[src/rtl/pipe_ctrl_pkg.sv]
// Shared Y86 encodings, widths and FSM state type for the pipeline control unit.
package pipe_ctrl_pkg;

  localparam int unsigned ByteW = 8;
  localparam int unsigned WordW = 32;

  typedef logic [ByteW-1:0] byte_t;

  localparam byte_t IHALT   = 8'h0;
  localparam byte_t INOP    = 8'h1;
  localparam byte_t IRRMOVL = 8'h2;
  localparam byte_t IIRMOVL = 8'h3;
  localparam byte_t IRMMOVL = 8'h4;
  localparam byte_t IMRMOVL = 8'h5;
  localparam byte_t IOPL    = 8'h6;
  localparam byte_t JXX     = 8'h7;
  localparam byte_t ICALL   = 8'h8;
  localparam byte_t IRET    = 8'h9;
  localparam byte_t IPUSHL  = 8'hA;
  localparam byte_t IPOPL   = 8'hB;
  localparam byte_t RNONE   = 8'hF;

  typedef enum logic [1:0] {
    StRun     = 2'd0,
    StMemWait = 2'd1,
    StHalted  = 2'd2,
    StError   = 2'd3
  } state_e;

  function automatic logic is_mem_op(byte_t icode);
    return icode inside {IRMMOVL, IMRMOVL, ICALL, IRET, IPUSHL, IPOPL};
  endfunction

endpackage

[src/rtl/pipe_ctrl_if.sv]
// Pipeline-side signals seen by the control unit: stage icodes in, stall/bubble controls out.
interface pipe_ctrl_if #(
  parameter int unsigned CNT_W = 32
);
  pipe_ctrl_pkg::byte_t D_icode, E_icode, M_icode, W_icode;
  pipe_ctrl_pkg::byte_t E_dstM, d_srcA, d_srcB;
  logic                 e_Cnd;
  logic                 dmem_ready;

  logic F_stall, D_stall, E_stall, M_stall;
  logic D_bubble, E_bubble, M_bubble, W_bubble;
  logic halted, mem_err;
  logic [CNT_W-1:0] stall_cycles;

  modport master (
    output D_icode, E_icode, M_icode, W_icode, E_dstM, d_srcA, d_srcB, e_Cnd, dmem_ready,
    input  F_stall, D_stall, E_stall, M_stall, D_bubble, E_bubble, M_bubble, W_bubble,
    input  halted, mem_err, stall_cycles
  );

  modport slave (
    input  D_icode, E_icode, M_icode, W_icode, E_dstM, d_srcA, d_srcB, e_Cnd, dmem_ready,
    output F_stall, D_stall, E_stall, M_stall, D_bubble, E_bubble, M_bubble, W_bubble,
    output halted, mem_err, stall_cycles
  );
endinterface

[src/rtl/pipe_hazard.sv]
// Raw hazard detection: load/use, mispredicted jump and ret in flight. Purely combinational.
module pipe_hazard
  import pipe_ctrl_pkg::*;
(
  input  byte_t D_icode_i,
  input  byte_t E_icode_i,
  input  byte_t M_icode_i,
  input  byte_t E_dstM_i,
  input  byte_t d_srcA_i,
  input  byte_t d_srcB_i,
  input  logic  e_Cnd_i,
  output logic  load_use_o,
  output logic  mispredict_o,
  output logic  ret_o
);

  always_comb begin
    load_use_o   = (E_icode_i inside {IMRMOVL, IPOPL}) && (E_dstM_i != RNONE) &&
                   ((E_dstM_i == d_srcA_i) || (E_dstM_i == d_srcB_i));
    mispredict_o = (E_icode_i == JXX) && !e_Cnd_i;
    ret_o        = (D_icode_i == IRET) || (E_icode_i == IRET) || (M_icode_i == IRET);
  end

endmodule

[src/rtl/pipe_ctrl.sv]
// Y86 pipeline control: hazard responses, variable-latency memory wait with timeout,
// halt freeze and a saturating stall-cycle counter.
module pipe_ctrl
  import pipe_ctrl_pkg::*;
#(
  parameter int unsigned MEM_TIMEOUT = 16,
  parameter int unsigned CNT_W       = 32
) (
  input logic       clk,
  input logic       rst,
  pipe_ctrl_if.slave bus
);

  localparam int unsigned WaitW = $clog2(MEM_TIMEOUT + 1);

  state_e             state_q, state_d;
  logic [WaitW-1:0]   wait_cnt_q, wait_cnt_d;
  logic [CNT_W-1:0]   stall_cycles_q, stall_cycles_d;
  logic               halted_q, halted_d;
  logic               mem_err_q, mem_err_d;

  logic load_use, mispredict, ret, mem_wait;
  logic f_stall, d_stall, e_stall, m_stall;
  logic d_bubble, e_bubble, m_bubble, w_bubble;

  pipe_hazard u_hazard (
    .D_icode_i    (bus.D_icode),
    .E_icode_i    (bus.E_icode),
    .M_icode_i    (bus.M_icode),
    .E_dstM_i     (bus.E_dstM),
    .d_srcA_i     (bus.d_srcA),
    .d_srcB_i     (bus.d_srcB),
    .e_Cnd_i      (bus.e_Cnd),
    .load_use_o   (load_use),
    .mispredict_o (mispredict),
    .ret_o        (ret)
  );

  assign mem_wait = is_mem_op(bus.M_icode) && !bus.dmem_ready;

  always_comb begin
    state_d    = state_q;
    wait_cnt_d = wait_cnt_q;
    f_stall    = 1'b0;
    d_stall    = 1'b0;
    e_stall    = 1'b0;
    m_stall    = 1'b0;
    d_bubble   = 1'b0;
    e_bubble   = 1'b0;
    m_bubble   = 1'b0;
    w_bubble   = 1'b0;

    if (rst) begin
      // Flush every stage register while the FSM restarts.
      d_bubble   = 1'b1;
      e_bubble   = 1'b1;
      m_bubble   = 1'b1;
      w_bubble   = 1'b1;
      state_d    = StRun;
      wait_cnt_d = '0;
    end else if (state_q == StHalted || state_q == StError) begin
      {f_stall, d_stall, e_stall, m_stall} = 4'b1111;
      w_bubble = 1'b1;
    end else if (mem_wait) begin
      {f_stall, d_stall, e_stall, m_stall} = 4'b1111;
      w_bubble   = 1'b1;
      wait_cnt_d = wait_cnt_q + WaitW'(1);
      state_d    = (wait_cnt_q == WaitW'(MEM_TIMEOUT - 1)) ? StError : StMemWait;
    end else begin
      state_d    = StRun;
      wait_cnt_d = '0;
      if (bus.M_icode == IHALT || bus.W_icode == IHALT) m_bubble = 1'b1;
      if (bus.W_icode == IHALT) state_d = StHalted;
      // A concurrent load/use converts the ret D bubble into a D stall.
      f_stall  = load_use | ret;
      d_stall  = load_use;
      d_bubble = mispredict | (ret & ~load_use);
      e_bubble = load_use | mispredict;
    end

    stall_cycles_d = stall_cycles_q;
    if (f_stall && !(&stall_cycles_q)) stall_cycles_d = stall_cycles_q + CNT_W'(1);
    halted_d  = halted_q  | (state_d == StHalted);
    mem_err_d = mem_err_q | (state_d == StError);
  end

  always_ff @(posedge clk) begin
    if (rst) begin
      state_q        <= StRun;
      wait_cnt_q     <= '0;
      stall_cycles_q <= '0;
      halted_q       <= 1'b0;
      mem_err_q      <= 1'b0;
    end else begin
      state_q        <= state_d;
      wait_cnt_q     <= wait_cnt_d;
      stall_cycles_q <= stall_cycles_d;
      halted_q       <= halted_d;
      mem_err_q      <= mem_err_d;
    end
  end

  assign bus.F_stall      = f_stall;
  assign bus.D_stall      = d_stall;
  assign bus.E_stall      = e_stall;
  assign bus.M_stall      = m_stall;
  assign bus.D_bubble     = d_bubble;
  assign bus.E_bubble     = e_bubble;
  assign bus.M_bubble     = m_bubble;
  assign bus.W_bubble     = w_bubble;
  assign bus.halted       = halted_q;
  assign bus.mem_err      = mem_err_q;
  assign bus.stall_cycles = stall_cycles_q;

endmodule

[src/flat_wrapper.sv]
// flat-port wrapper written by rule: the top's interface ports become plain ports
module pipe_ctrl_flat import pipe_ctrl_pkg::*;
#(
  parameter int unsigned MEM_TIMEOUT = 16,
  parameter int unsigned CNT_W       = 32
)
  (clk, rst, bus_D_icode, bus_E_icode, bus_M_icode, bus_W_icode, bus_E_dstM, bus_d_srcA, bus_d_srcB, bus_e_Cnd, bus_dmem_ready, bus_F_stall, bus_D_stall, bus_E_stall, bus_M_stall, bus_D_bubble, bus_E_bubble, bus_M_bubble, bus_W_bubble, bus_halted, bus_mem_err, bus_stall_cycles);
  pipe_ctrl_if #(.CNT_W(CNT_W)) bus_i ();
  input logic clk;
  input logic rst;
  input wire logic [$bits(bus_i.D_icode)-1:0] bus_D_icode;
  input wire logic [$bits(bus_i.E_icode)-1:0] bus_E_icode;
  input wire logic [$bits(bus_i.M_icode)-1:0] bus_M_icode;
  input wire logic [$bits(bus_i.W_icode)-1:0] bus_W_icode;
  input wire logic [$bits(bus_i.E_dstM)-1:0] bus_E_dstM;
  input wire logic [$bits(bus_i.d_srcA)-1:0] bus_d_srcA;
  input wire logic [$bits(bus_i.d_srcB)-1:0] bus_d_srcB;
  input wire logic [$bits(bus_i.e_Cnd)-1:0] bus_e_Cnd;
  input wire logic [$bits(bus_i.dmem_ready)-1:0] bus_dmem_ready;
  output wire logic [$bits(bus_i.F_stall)-1:0] bus_F_stall;
  output wire logic [$bits(bus_i.D_stall)-1:0] bus_D_stall;
  output wire logic [$bits(bus_i.E_stall)-1:0] bus_E_stall;
  output wire logic [$bits(bus_i.M_stall)-1:0] bus_M_stall;
  output wire logic [$bits(bus_i.D_bubble)-1:0] bus_D_bubble;
  output wire logic [$bits(bus_i.E_bubble)-1:0] bus_E_bubble;
  output wire logic [$bits(bus_i.M_bubble)-1:0] bus_M_bubble;
  output wire logic [$bits(bus_i.W_bubble)-1:0] bus_W_bubble;
  output wire logic [$bits(bus_i.halted)-1:0] bus_halted;
  output wire logic [$bits(bus_i.mem_err)-1:0] bus_mem_err;
  output wire logic [$bits(bus_i.stall_cycles)-1:0] bus_stall_cycles;
  assign bus_i.D_icode = bus_D_icode;
  assign bus_i.E_icode = bus_E_icode;
  assign bus_i.M_icode = bus_M_icode;
  assign bus_i.W_icode = bus_W_icode;
  assign bus_i.E_dstM = bus_E_dstM;
  assign bus_i.d_srcA = bus_d_srcA;
  assign bus_i.d_srcB = bus_d_srcB;
  assign bus_i.e_Cnd = bus_e_Cnd;
  assign bus_i.dmem_ready = bus_dmem_ready;
  assign bus_F_stall = bus_i.F_stall;
  assign bus_D_stall = bus_i.D_stall;
  assign bus_E_stall = bus_i.E_stall;
  assign bus_M_stall = bus_i.M_stall;
  assign bus_D_bubble = bus_i.D_bubble;
  assign bus_E_bubble = bus_i.E_bubble;
  assign bus_M_bubble = bus_i.M_bubble;
  assign bus_W_bubble = bus_i.W_bubble;
  assign bus_halted = bus_i.halted;
  assign bus_mem_err = bus_i.mem_err;
  assign bus_stall_cycles = bus_i.stall_cycles;
  pipe_ctrl #(.MEM_TIMEOUT(MEM_TIMEOUT), .CNT_W(CNT_W)) u_core (.clk(clk), .rst(rst), .bus(bus_i));
endmodule
[config.mk]
export PLATFORM = asap7
export DESIGN_NAME = pipe_ctrl_flat
export DESIGN_NICKNAME = d
export VERILOG_FILES = /design/src/rtl/pipe_ctrl_pkg.sv /design/src/rtl/pipe_ctrl_if.sv /design/src/rtl/pipe_hazard.sv /design/src/rtl/pipe_ctrl.sv /design/src/flat_wrapper.sv
export SDC_FILE = /design/constraint.sdc
export NUM_CORES = 1
export LEC_CHECK = 0
export ABC_AREA = 1
export BUFFER_PORTS_ARGS = -buffer_cell BUFx2_ASAP7_75t_R
export CAP_MARGIN = 20
export CORE_ASPECT_RATIO = 0.8
export CORE_UTILIZATION = 50
export CORNER = TC
export DETAILED_ROUTE_END_ITERATION = 16
export GPL_TIMING_DRIVEN = 0
export HOLD_SLACK_MARGIN = 3.0
export PLACE_DENSITY = 0.79
export REMOVE_ABC_BUFFERS = 1
export SLEW_MARGIN = 10
export SYNTH_ARGS = -nofsm -noshare
export SYNTH_HDL_FRONTEND = slang
export SYNTH_SLANG_ARGS = --single-unit
[constraint.sdc]
# times in ps, capacitances in fF
create_clock -name clk -period 400 [get_ports clk]
set_input_delay 40 -clock clk [delete_from_list [all_inputs] [get_ports clk]]
set_output_delay 40 -clock clk [all_outputs]
set_load 5 [all_outputs]
## Word-level counts from Yosys, hierarchy flattened

Index checks and enable logic that the tools add are counted.

| storage, ports and cells | value |
|---|---|
| register bits | 41 |
| bits of input ports | 60 |
| output and inout bits | 42 |
| word-level logic and storage cells | 77 |

| operators by class | value |
|---|---|
| $add $sub $neg | 2 |
| equality and inequality tests | 19 |
| muxes and demuxes | 26 |
| bitwise gates (word level) | 7 |
| reductions and logical operators | 18 |

Operator list:

| cell | number |
|---|---|
| == test 8 x 4 -> 1 bit, second input constant | 7 |
| adder 32 x 1 -> 32 bit, second input constant | 1 |
| == test 8 x 3 -> 1 bit, second input constant | 4 |
| AND reduction 32 bit | 1 |
| two-way mux 1 bit | 20 |
| == test 8 bit | 2 |
| logical NOT 8 bit | 2 |
| two-way mux 2 bit | 5 |
| == test 2 bit, second input constant | 4 |
| inequality test 8 x 4 -> 1 bit, second input constant | 1 |
| nonzero test 6 bit | 1 |
| adder 5 x 1 -> 5 bit, second input constant | 1 |
| == test 5 x 4 -> 1 bit, second input constant | 1 |
| logical AND 1 bit | 5 |
| logical OR 1 bit | 5 |
| two-way mux 5 bit | 1 |
| bitwise OR 1 bit | 5 |
| logical NOT 1 bit | 3 |
| nonzero test 2 bit | 1 |
| AND 1 bit | 1 |
| inverter 1 bit | 1 |

## Longest topological paths before layout

Gate-level depths: netlist of run 1.

| logic depth | value |
|---|---|
| word-level depth | 10 |
| depth in mapped cells | 12 |
| gate-level depth less buffers | 11 |

## Hierarchy

From an unflattened synthesis of run 1, not the netlist that was laid out.

| second synthesis, totals | value |
|---|---|
| cell total of the unflattened synthesis | 436 |
| area total of the unflattened synthesis | 49.878 um^2 |

Modules (own cells, without submodules):

| module | instances | cells an instance | area each (um^2) | sequential area each (um^2) |
|---|---|---|---|---|
| pipe_ctrl | 1 | 367 | 42.442 | 11.956 |
| pipe_hazard | 1 | 69 | 7.436 | 0.000 |

## Least setup slack after synthesis of run 1

No wires, ideal clock.

| timing path | value |
|---|---|
| path kind | flip-flop to flip-flop |
| start point | reg u_core.stall_cycles_q[0] (netlist: u_core.bus.stall_cycles[0]) |
| end point | reg u_core.stall_cycles_q[14] (netlist: u_core.bus.stall_cycles[14]) |
| library setup time | 20.5 ps |
| arrival time | 305.6 ps |
| required time | 379.5 ps |
| slack | 73.8 ps |
| stages on the path, launching flop included | 13 |
| path buffers | 2 |
| period minus slack after synthesis | 326.2 ps |
| cell sequence | DFFHQNx1 NOR2x2 NAND2x2 NOR2x2 NAND2x2 INVx3 NAND3x2 NOR2x2 AOI21x1 BUFx6f BUFx12f OAI21x1 NOR2x1 |

| on the way | value |
|---|---|
| word-level cells in the longest chain between the ends | 3 |
| elaborated cells on any way between the ends | 4 |
| classes of those cells | add/sub: 1; reduce/logical: 3 |

Ends and longest elaborated chain:

| item | line | text |
|---|---|---|
| start, declared | pipe_ctrl.sv:18 | `logic [CNT_W-1:0] stall_cycles_q, stall_cycles_d;` |
| start signal, assigned | pipe_ctrl.sv:97 | `stall_cycles_q <= stall_cycles_d;` |
| branches (longest 3 deep; another with adder 32 x 1 -> 32 bit) | -- |  |

Several ways; the timed one is not identified.
A chain may end at the register's enable or synchronous reset.

## Worst setup path after layout of run 1

| timing path | value |
|---|---|
| start point | reg u_core.stall_cycles_q[0] (netlist: u_core.bus.stall_cycles[0]) |
| end point | reg u_core.stall_cycles_q[23] (netlist: u_core.bus.stall_cycles[23]) |

Same word-level chain as after synthesis.

==> results of run 1 <==
final cells by class:
class	instances	area, um2	share of cell area
Sequential cell	41	12.0	0.197
Clock inverter	2	0.175	0.00288
Tap cell	66	1.92	0.0317
Clock buffer	6	0.948	0.0156
Multi-Input combinational cell	319	35.0	0.575
Inverter	59	2.77	0.0456
Timing Repair Buffer	105	8.06	0.133
final timing paths:
path | to | cells after the start
setup / recovery | u_core.bus.stall_cycles[23] | 11
hold / removal | u_core.bus.stall_cycles[9] | 2
setup reg to reg | u_core.bus.stall_cycles[23] | 11
hold reg to reg | u_core.wait_cnt_q[1] | 2
placed cells by master, fill, tap and decap left out, drive strengths merged:
master	instances
NOR2	93
OR2	4
XNOR2	17
OA21	4
AND2	14
AO31	4
XOR2	37
DFFHQN	41
BUF	111
OAI22	1
AO21	4
NAND3	3
OAI21	35
AND3	18
NAND2	53
OR4	5
INV	61
AO22	1
NOR3	2
AOI21	16
OR3	6
AND4	2
critical path, stage by stage (launching register included):
cell and delay [ps]:
DFFHQNx1 70, NOR2x2 25, NAND2x2 21, NOR2x2 18, NAND2x2 26, INVx3 21
NAND3x2 26, NOR2x2 26, AOI21x1 60, BUFx6f 41, OAI21x1 13, NOR2x1 14
power groups by stage:
| stage | Clock (mW) | Sequential (mW) | Combinational, mW |
|---|---|---|---|
| 5_1_grt | 0.0994 | 0.124 | 0.0614 |
| 6_report | 0.0947 | 0.124 | 0.0587 |
| 3_3_place_gp | 0 | 0.129 | 0.0574 |
| 4_1_cts | 0.0963 | 0.124 | 0.0591 |
| 2_1_floorplan | 0 | 0.129 | 0.0389 |
| 3_5_place_dp | 0 | 0.129 | 0.0591 |
stage by stage:
stage,setup TNS (ps),worst slack (ps),hold slack [ps]
detailed placement,-10.5,-7.87,66.7
global placement,-4213,-152,65.7
CTS,0,22.1,17.9
global route,0,3.52,18.8
finish,0,20.7,17.5
floorplan,-259,-16.5,34.7
routing by layer:
layer | part of all wire | routed length [um] | track usage | vias to the layer above
M1 | - | - | - | 1534
M2 | 0.38 | 356 | 0.167 | 1877
M3 | 0.47 | 440 | 0.160 | 181
M4 | 0.085 | 80 | 0.0301 | 75
M5 | 0.071 | 67 | 0.0355 | 0
M6 | 0 | 0 | 0 | 0
M7 | 0 | 0 | 0 | -
sequential cells by signal, summed over array words and instances, names as in the netlist:
name	flops
u_core.bus.mem_err	1
u_core.bus.stall_cycles	32
u_core.wait_cnt_q	5
u_core.bus.halted	1
u_core.state_q	2
cell families (layout without fill, tap and decap cells):
family / count (synthesis) / in the layout / synth area share
AND/OR/NAND/NOR: 200 / 200 / 0.361
buffers and inverters: 72 / 172 / 0.0813
AO/OA/AOI/OAI: 64 / 65 / 0.153
XOR/XNOR: 54 / 54 / 0.170
flip-flops: 41 / 41 / 0.235
==> impl_metrics.ini, run 1 <==
[grt]
first_global_vias = 3749
grt_max_degree = 17
grt_first_pass_wirelength_um = 1560
globalRouteTotalUtil = 0.0802
global_route.overflow_total = 0

[synth]
netlist_top_cells_count = 90 x NOR2x1, 51 x NAND2x1, 49 x INVx1
yosysTopAreaCell = DFFHQNx1
post-synth-top-area-fraction = 0.235
syn-instance-count = 431
async_flop_share = 0
seq_area_frac_synth = 0.235
synthFlopType = DFFHQNx1
yosys_warnings = 1
count_of_different_cell_masters_after_synthesis = 30
netlist_top_cells_area = DFFHQNx1 23%, NOR2x1 15%, XOR2x2 12%, NAND2x1 8.8%, OAI21x1 7.8%
synthesis.area_um2 = 50.9
yosys.cell_count.top_type = NOR2x1
avgSynthCellArea_um2 = 0.118
synth_register_bits = 41

[clocking]
holdBufCountCts = 0
clock-root-buffer = BUFx4
cts_resized = 0
clk_pin_slew_worst_paths_ps = 26
cts_sinks = 41
cts_buffers = 5
htree_num_levels = 2
post-cts-setup-buffer-count = 0
worst_skew_pair.late_latency_ps = 58
cts_tree = built
cts.path.max_buffers = 2

[cells_and_area]
drive_gt1_frac = 0.395
area_growth_pct = 19.3
layout.cell_area.non_filler_um2 = 60.8
nNetsFinal = 591
finish.cell_count_without_fillers = 598
final.fill_count = 543
insertedDiodeCount = 0
fin_util = 0.608

[placement]
detailed_place_hpwl_um = 788
numPlacedInstances = 589
i_o_buffers = 101
final_gp_congestion = 0.537
post_dp_cell_area_um2 = 59.6

[worst_setup_path]
critical_path_required_ps = 446
cp-startpoint = u_core.bus.stall_cycles[0]
worstPathArrival_ps = 426
critical_path.reg2reg.startpoint = u_core.bus.stall_cycles[0]
worstSetupPathType = register to register
largest_driver_fanout_on_the_critical_path = 9
nature_of_the_critical_path_endpoint = register
ff2ff_setup_slack_ps = 21
critPathLaunchType = register

[die]
die_area_um2 = 147
top_level_ports = 102
start_util = 0.509
die_h_um = 11.0
die_w_um = 13.3
placeableCoreArea_um2 = 100
rows = 33

[sta]
max_slew.worst_pin.slew_ps = 132
achievable-frequency_mhz = 2640
timing.final.hold_violations = 0
min_period_over_period = 0.948
final-setup-viol-count = 0
rsz0062_at_grt = no
timing.slew.headroom = 0.588
skew_ps = 4.28
min_period_ps = 379
timing.final.max_slew_violations = 0

[power]
power-per-cell-area_mw_per_mm2 = 4560
p_sw_frac = 0.270
power.clock.fraction = 0.342
power.sequential.fraction = 0.446
power_mw = 0.277
worst_ir_drop_vdd_v = 0.00220
internal_power_mw = 0.202
netSwitchingPower_mw = 0.0749
leakage_nw = 56.4
combinationalPowerShare = 0.212

[worst_hold_path]
hp-start = rst
hold_class = input pin to register

[route]
antenna_violating_nets_post_route = 0
drt_first_pass_iters = 3
route.detailed.vias_per_inst = 6.13
post_drt_wl_per_cell_um = 1.58
total_length_of_routed_wires_um = 945
detail_route.iter0.violations = 40
vias = 3667
drc_violation_count_after_routing = 0

[flow_run]
max_cap_violations = 0

[outcome]
run_status = completed
Power figures use the tool's default switching activity.
==> inputs of run 2 (changes only) <==
--- a/config.mk
+++ b/config.mk
@@ -9,12 +9,13 @@
 export BUFFER_PORTS_ARGS = -buffer_cell BUFx2_ASAP7_75t_R
 export CAP_MARGIN = 20
 export CORE_ASPECT_RATIO = 0.8
+export CORE_MARGIN = 0.75
 export CORE_UTILIZATION = 50
 export CORNER = TC
 export DETAILED_ROUTE_END_ITERATION = 16
 export GPL_TIMING_DRIVEN = 0
 export HOLD_SLACK_MARGIN = 3.0
-export PLACE_DENSITY = 0.79
+export PLACE_DENSITY = 0.82
 export REMOVE_ABC_BUFFERS = 1
 export SLEW_MARGIN = 10
 export SYNTH_ARGS = -nofsm -noshare
==> constraint.sdc (replaced) <==
# times in ps, capacitances in fF
create_clock -name clk -period 340 [get_ports clk]
set_input_delay 34 -clock clk [delete_from_list [all_inputs] [get_ports clk]]
set_output_delay 34 -clock clk [all_outputs]
set_load 5 [all_outputs]
==> run 2 against run 1 <==
Clock power shrank 12%; count of clock-buffer cells in the layout shrank 1; final cell count grew 1.7%; global-route usage grew 0.70 points; clock skew shrank 0.56 ps; first-iteration DRC count shrank 48%; register-to-register slack lost 2 ps; sequential cell count is the same; utilization grew 0.60 points; largest cell class unchanged; critical path type unchanged.
==> impl_metrics.ini, run 2 (synthesized netlist as in run 1, its figures left out) <==
[die]
top_level_ports = 102
die_h_um = 10.5
placeableCoreArea_um2 = 100
die_w_um = 12.8
die_area_um2 = 135
start_util = 0.509
rows = 33

[grt]
grt_first_pass_wirelength_um = 1550
grt_max_degree = 18
globalRouteTotalUtil = 0.0872
global_route.overflow_total = 0
first_global_vias = 3802

[worst_setup_path]
worstPathCellList = NOR2x2 > NAND2x2 > NOR2x2 > NAND2x2 > INVx3 > NAND3x2 > NOR2x2 > AOI21x1 > BUFx6f > BUFx6f > OAI21x1 > NOR2x1
nature_of_the_critical_path_endpoint = register
max_stage_delay_ps = 70
critical_path_required_ps = 385
largest_driver_fanout_on_the_critical_path = 16
ff2ff_setup_slack_ps = 19
critical_path.top_delay_family = simple AND/OR/NAND/NOR gates
worstPathArrival_ps = 366
critPathLaunchType = register
slowest_stage = DFFHQNx1
cp_common_cell = NOR2x2
critPathBufInv = 3
worstSetupPathType = register to register

[sta]
rsz0062_at_grt = no
skew_ps = 3.72
min_period_ps = 321
timing.final.max_slew_violations = 0
final-setup-viol-count = 0
timing.slew.headroom = 0.654
max_slew.worst_pin.slew_ps = 111
min_period_over_period = 0.945
final.setup.worst_slack_ps = 18.6
achievable-frequency_mhz = 3110
timing.final.hold_violations = 0

[cells_and_area]
multi_input_area_um2 = 35.0
ff_latch_area_um2 = 12.0
layout.cells.most_common = BUFx2
largest_reg_flops = 32
insertedDiodeCount = 0
final_cell_mix = 101 x BUFx2, 90 x NOR2x1, 51 x NAND2x1, 48 x INVx1, 41 x DFFHQNx1
drive_gt1_frac = 0.408
final.fill_count = 523
fin_util = 0.613
finish.cell_count_without_fillers = 608
area_growth_pct = 20.5
layout.cell_area.non_filler_um2 = 61.4
nNetsFinal = 601

[power]
power-per-cell-area_mw_per_mm2 = 4870
leakage_nw = 58.1
power_mw = 0.299
worst_ir_drop_vdd_v = 0.00388

[route]
route.detailed.vias_per_inst = 6.21
drc_violation_count_after_routing = 0
vias = 3777
antenna_violating_nets_post_route = 0
post_drt_wl_per_cell_um = 1.54
total_length_of_routed_wires_um = 938
detail_route.iter0.violations = 21
drt_first_pass_iters = 2

[clocking]
clock-root-buffer = BUFx4
htree_num_levels = 2
cts_buffers = 5
clk_pin_slew_worst_paths_ps = 26
cts.path.max_buffers = 2
cts_sinks = 41
cts_tree = built
worst_skew_pair.late_latency_ps = 58
holdBufCountCts = 0

[placement]
place_ws_ps = -77.9
i_o_buffers = 101
final_gp_congestion = 0.541
post_dp_cell_area_um2 = 59.6
numPlacedInstances = 589
detailed_place_hpwl_um = 766

[flow_run]
max_cap_violations = 0

[outcome]
run_status = completed

[worst_hold_path]
hold_class = input pin to register
-- run 2: cell types whose count changed in the layout (fill, tap and decap cells not counted) --
cell | before | now
INVx5 | 1 | 0
AND3x1 | 18 | 17
BUFx24 | 1 | 0
INVx3 | 3 | 4
AND3x2 | 0 | 1
BUFx3 | 0 | 9
BUFx6f | 3 | 4
INVx6 | 0 | 1
-- run 2: layout make-up --
cell class,instances,area share
well taps,66,0.0313
clock buffers,5,0.00831
inverters,59,0.0451
clock inverters,3,0.00427
repair buffers,115,0.147
flip-flops and latches,41,0.195
multi-input cells,319,0.570
-- run 2: what timing repair did --
item                                    in CTS  in global routing
endpoints found under the hold margin        0                  0
setup buffers                                9                  2
endpoints found under the setup margin      26                 17
gates cloned                                 1                  0
pin swaps                                    4                  2
gates resized for setup                      0                  1
-- run 2: worst paths after layout --
| check | startpoint | end | depth (start not counted) |
|---|---|---|---|
| max | u_core.bus.stall_cycles[0] | u_core.bus.stall_cycles[21] | 12 |
| min | rst | u_core.bus.stall_cycles[7] | 2 |
| max reg2reg | u_core.bus.stall_cycles[0] | u_core.bus.stall_cycles[21] | 12 |
| min reg2reg | u_core.state_q[0] | u_core.state_q[0] | 3 |
-- run 2: routing by layer --
layer	GRT usage	share of wire	wire length, um	vias up
M6	0	0	0	0
M4	0.0253	0.082	77	74
M2	0.188	0.38	361	1931
M7	0	0	0	-
M1	-	-	-	1554
M3	0.177	0.46	435	218
M5	0.0334	0.067	63	0
-- run 2: power breakdown --
group	internal, mW	switching [mW]	leakage (nW)	total, mW
clock	0.0313	0.0525	0.904	0.0838
sequential	0.144	0.00139	8.98	0.145
combinational	0.0350	0.0345	48.2	0.0696
total	0.210	0.0884	58.1	0.299
-- run 2: stage by stage --
| step | TNS (ps) | hold slack [ps] |
|---|---|---|
| after floorplan | -1812 | 28.7 |
| after global placement | -6478 | 65.9 |
| after detailed placement | -1508 | 66.4 |
| after CTS | 0 | 16.2 |
| after global routing | 0 | 17.5 |
| final | 0 | 18.2 |
==> inputs of run 3 (changes only) <==
--- a/config.mk
+++ b/config.mk
@@ -15,6 +15,7 @@
 export DETAILED_ROUTE_END_ITERATION = 16
 export GPL_TIMING_DRIVEN = 0
 export HOLD_SLACK_MARGIN = 3.0
+export MAX_ROUTING_LAYER = M5
 export PLACE_DENSITY = 0.82
 export REMOVE_ABC_BUFFERS = 1
 export SLEW_MARGIN = 10
==> run 3 against run 2 <==
Sequential power is essentially flat; critical path depth unchanged; first-iteration DRC count increased by 29%; die area stayed put; non-clock buffer count unchanged; critical path type unchanged; count of clock-buffer cells in the layout is the same; sequential cell count unchanged; sequential share of layout area did not move; global-route usage up 2.6 points; combinational power is essentially flat; via count down 0.87%.
==> impl_metrics.ini, run 3 (synthesized netlist as in run 1, its figures left out) <==
[grt]
globalRouteTotalUtil = 0.113
grt_first_pass_wirelength_um = 1560
global_route.overflow_total = 0
grt_max_degree = 18
first_global_vias = 3786

[power]
worst_ir_drop_vdd_v = 0.00387
leakage_nw = 58.1
power-per-cell-area_mw_per_mm2 = 4870

[sta]
min_period_over_period = 0.941
max_slew.worst_pin.slew_ps = 110
achievable-frequency_mhz = 3130
final-setup-viol-count = 0
skew_ps = 3.43
timing.final.hold_violations = 0
final.setup.worst_slack_ps = 20.2
timing.slew.headroom = 0.655
min_period_ps = 320
rsz0062_at_grt = no
timing.final.max_slew_violations = 0

[worst_setup_path]
nature_of_the_critical_path_endpoint = register
worstPathCellList = NOR2x2 > NAND2x2 > NOR2x2 > NAND2x2 > INVx3 > NAND3x2 > NOR2x2 > AOI21x1 > BUFx6f > BUFx6f > OAI21x1 > NOR2x1
max_stage_delay_ps = 70
cp-startpoint = u_core.bus.stall_cycles[0]
largest_driver_fanout_on_the_critical_path = 16
worstSetupPathType = register to register
worstPathArrival_ps = 364
critical_path.top_delay_family = simple AND/OR/NAND/NOR gates
r2r_cells = 12
critPathBufInv = 3
timing.rr.end = u_core.bus.stall_cycles[21]
cp_common_cell = NOR2x2
critPathLaunchType = register
slowest_stage = DFFHQNx1
critical_path_required_ps = 385
ff2ff_setup_slack_ps = 20
critical_path.reg2reg.startpoint = u_core.bus.stall_cycles[0]

[cells_and_area]
insertedDiodeCount = 0
ff_latch_area_um2 = 12.0
finish.cell_count_without_fillers = 608
nNetsFinal = 601
multi_input_area_um2 = 35.0
layout.cell_area.non_filler_um2 = 61.4
final_cell_mix = 101 x BUFx2, 90 x NOR2x1, 51 x NAND2x1, 48 x INVx1, 41 x DFFHQNx1
final.fill_count = 523
area_growth_pct = 20.5
fin_util = 0.613
largest_reg_flops = 32
layout.cells.most_common = BUFx2
drive_gt1_frac = 0.408

[clocking]
cts_sinks = 41
htree_num_levels = 2
clock-root-buffer = BUFx4
clk_pin_slew_worst_paths_ps = 26
cts_tree = built
cts_buffers = 5
worst_skew_pair.late_latency_ps = 57
cts.path.max_buffers = 2

[worst_hold_path]
min_delay_worst_endpoint = u_core.bus.stall_cycles[7]
hp-start = rst
hold_class = input pin to register
hold_path_cell_cnt = 2

[die]
die_w_um = 12.8
start_util = 0.509
placeableCoreArea_um2 = 100
top_level_ports = 102
rows = 33
die_h_um = 10.5
die_area_um2 = 135

[route]
post_drt_wl_per_cell_um = 1.54
drc_violation_count_after_routing = 0
m3RoutedLength_um = 433
detail_route.wirelength.m2_um = 370
route.detailed.vias_per_inst = 6.16
detail_route.iter0.violations = 27
antenna_violating_nets_post_route = 0
vias = 3744
drt_first_pass_iters = 2
m4WireLength_um = 68
total_length_of_routed_wires_um = 939

[flow_run]
max_cap_violations = 0

[placement]
numPlacedInstances = 589
place_ws_ps = -78.0
post_dp_cell_area_um2 = 59.6
final_gp_congestion = 0.563
i_o_buffers = 101
detailed_place_hpwl_um = 766

[outcome]
run_status = completed
-- run 3: cell counts in the layout (fill, tap and decap cells not counted) --
No cell type changed its count.
-- run 3: worst max path at each step --
stage,end,depth (start not counted)
after floorplan,u_core.bus.stall_cycles[0],5
after global placement,u_core.bus.stall_cycles[25],6
after detailed placement,u_core.bus.stall_cycles[21],13
after CTS,u_core.bus.stall_cycles[21],13
after global routing,u_core.bus.stall_cycles[21],12
final,u_core.bus.stall_cycles[21],12
-- run 3: stage by stage --
step	hold slack, ps	setup TNS, ps	total power [mW]
3_3_place_gp	65.9	-6482	0.219
6_report	18.3	0	0.299
4_1_cts	16.2	0	0.300
3_5_place_dp	66.4	-1512	0.221
5_1_grt	17.5	0	0.307
2_1_floorplan	28.7	-1812	0.197
-- run 3: cell type report --
type | count | share of cell area
clock buffers | 5 | 0.00831
repair buffers | 115 | 0.147
clock inverters | 3 | 0.00427
well taps | 66 | 0.0313
multi-input cells | 319 | 0.570
flip-flops and latches | 41 | 0.195
inverters | 59 | 0.0451
-- run 3: layer usage --
metal  GRT usage  share of wire
M2         0.189           0.39
M3         0.175           0.46
M4        0.0241          0.072
M5        0.0365          0.070
M6             -              0
M7             -              0
-- run 3: timing repair --
| item | in CTS | in global routing |
|---|---|---|
| cloned | 1 | 0 |
| pin swaps | 4 | 2 |
| endpoints found under the setup margin | 26 | 17 |
| hold buffers | 0 | 0 |
| resized for setup | 0 | 1 |
| endpoints found under the hold margin | 0 | 0 |
| setup buffers | 9 | 2 |
-- run 3: where the power goes --
group	total, mW	internal (mW)	switching (mW)
Combinational	0.0696	0.0350	0.0345
Sequential	0.145	0.144	0.00139
Clock	0.0838	0.0313	0.0525
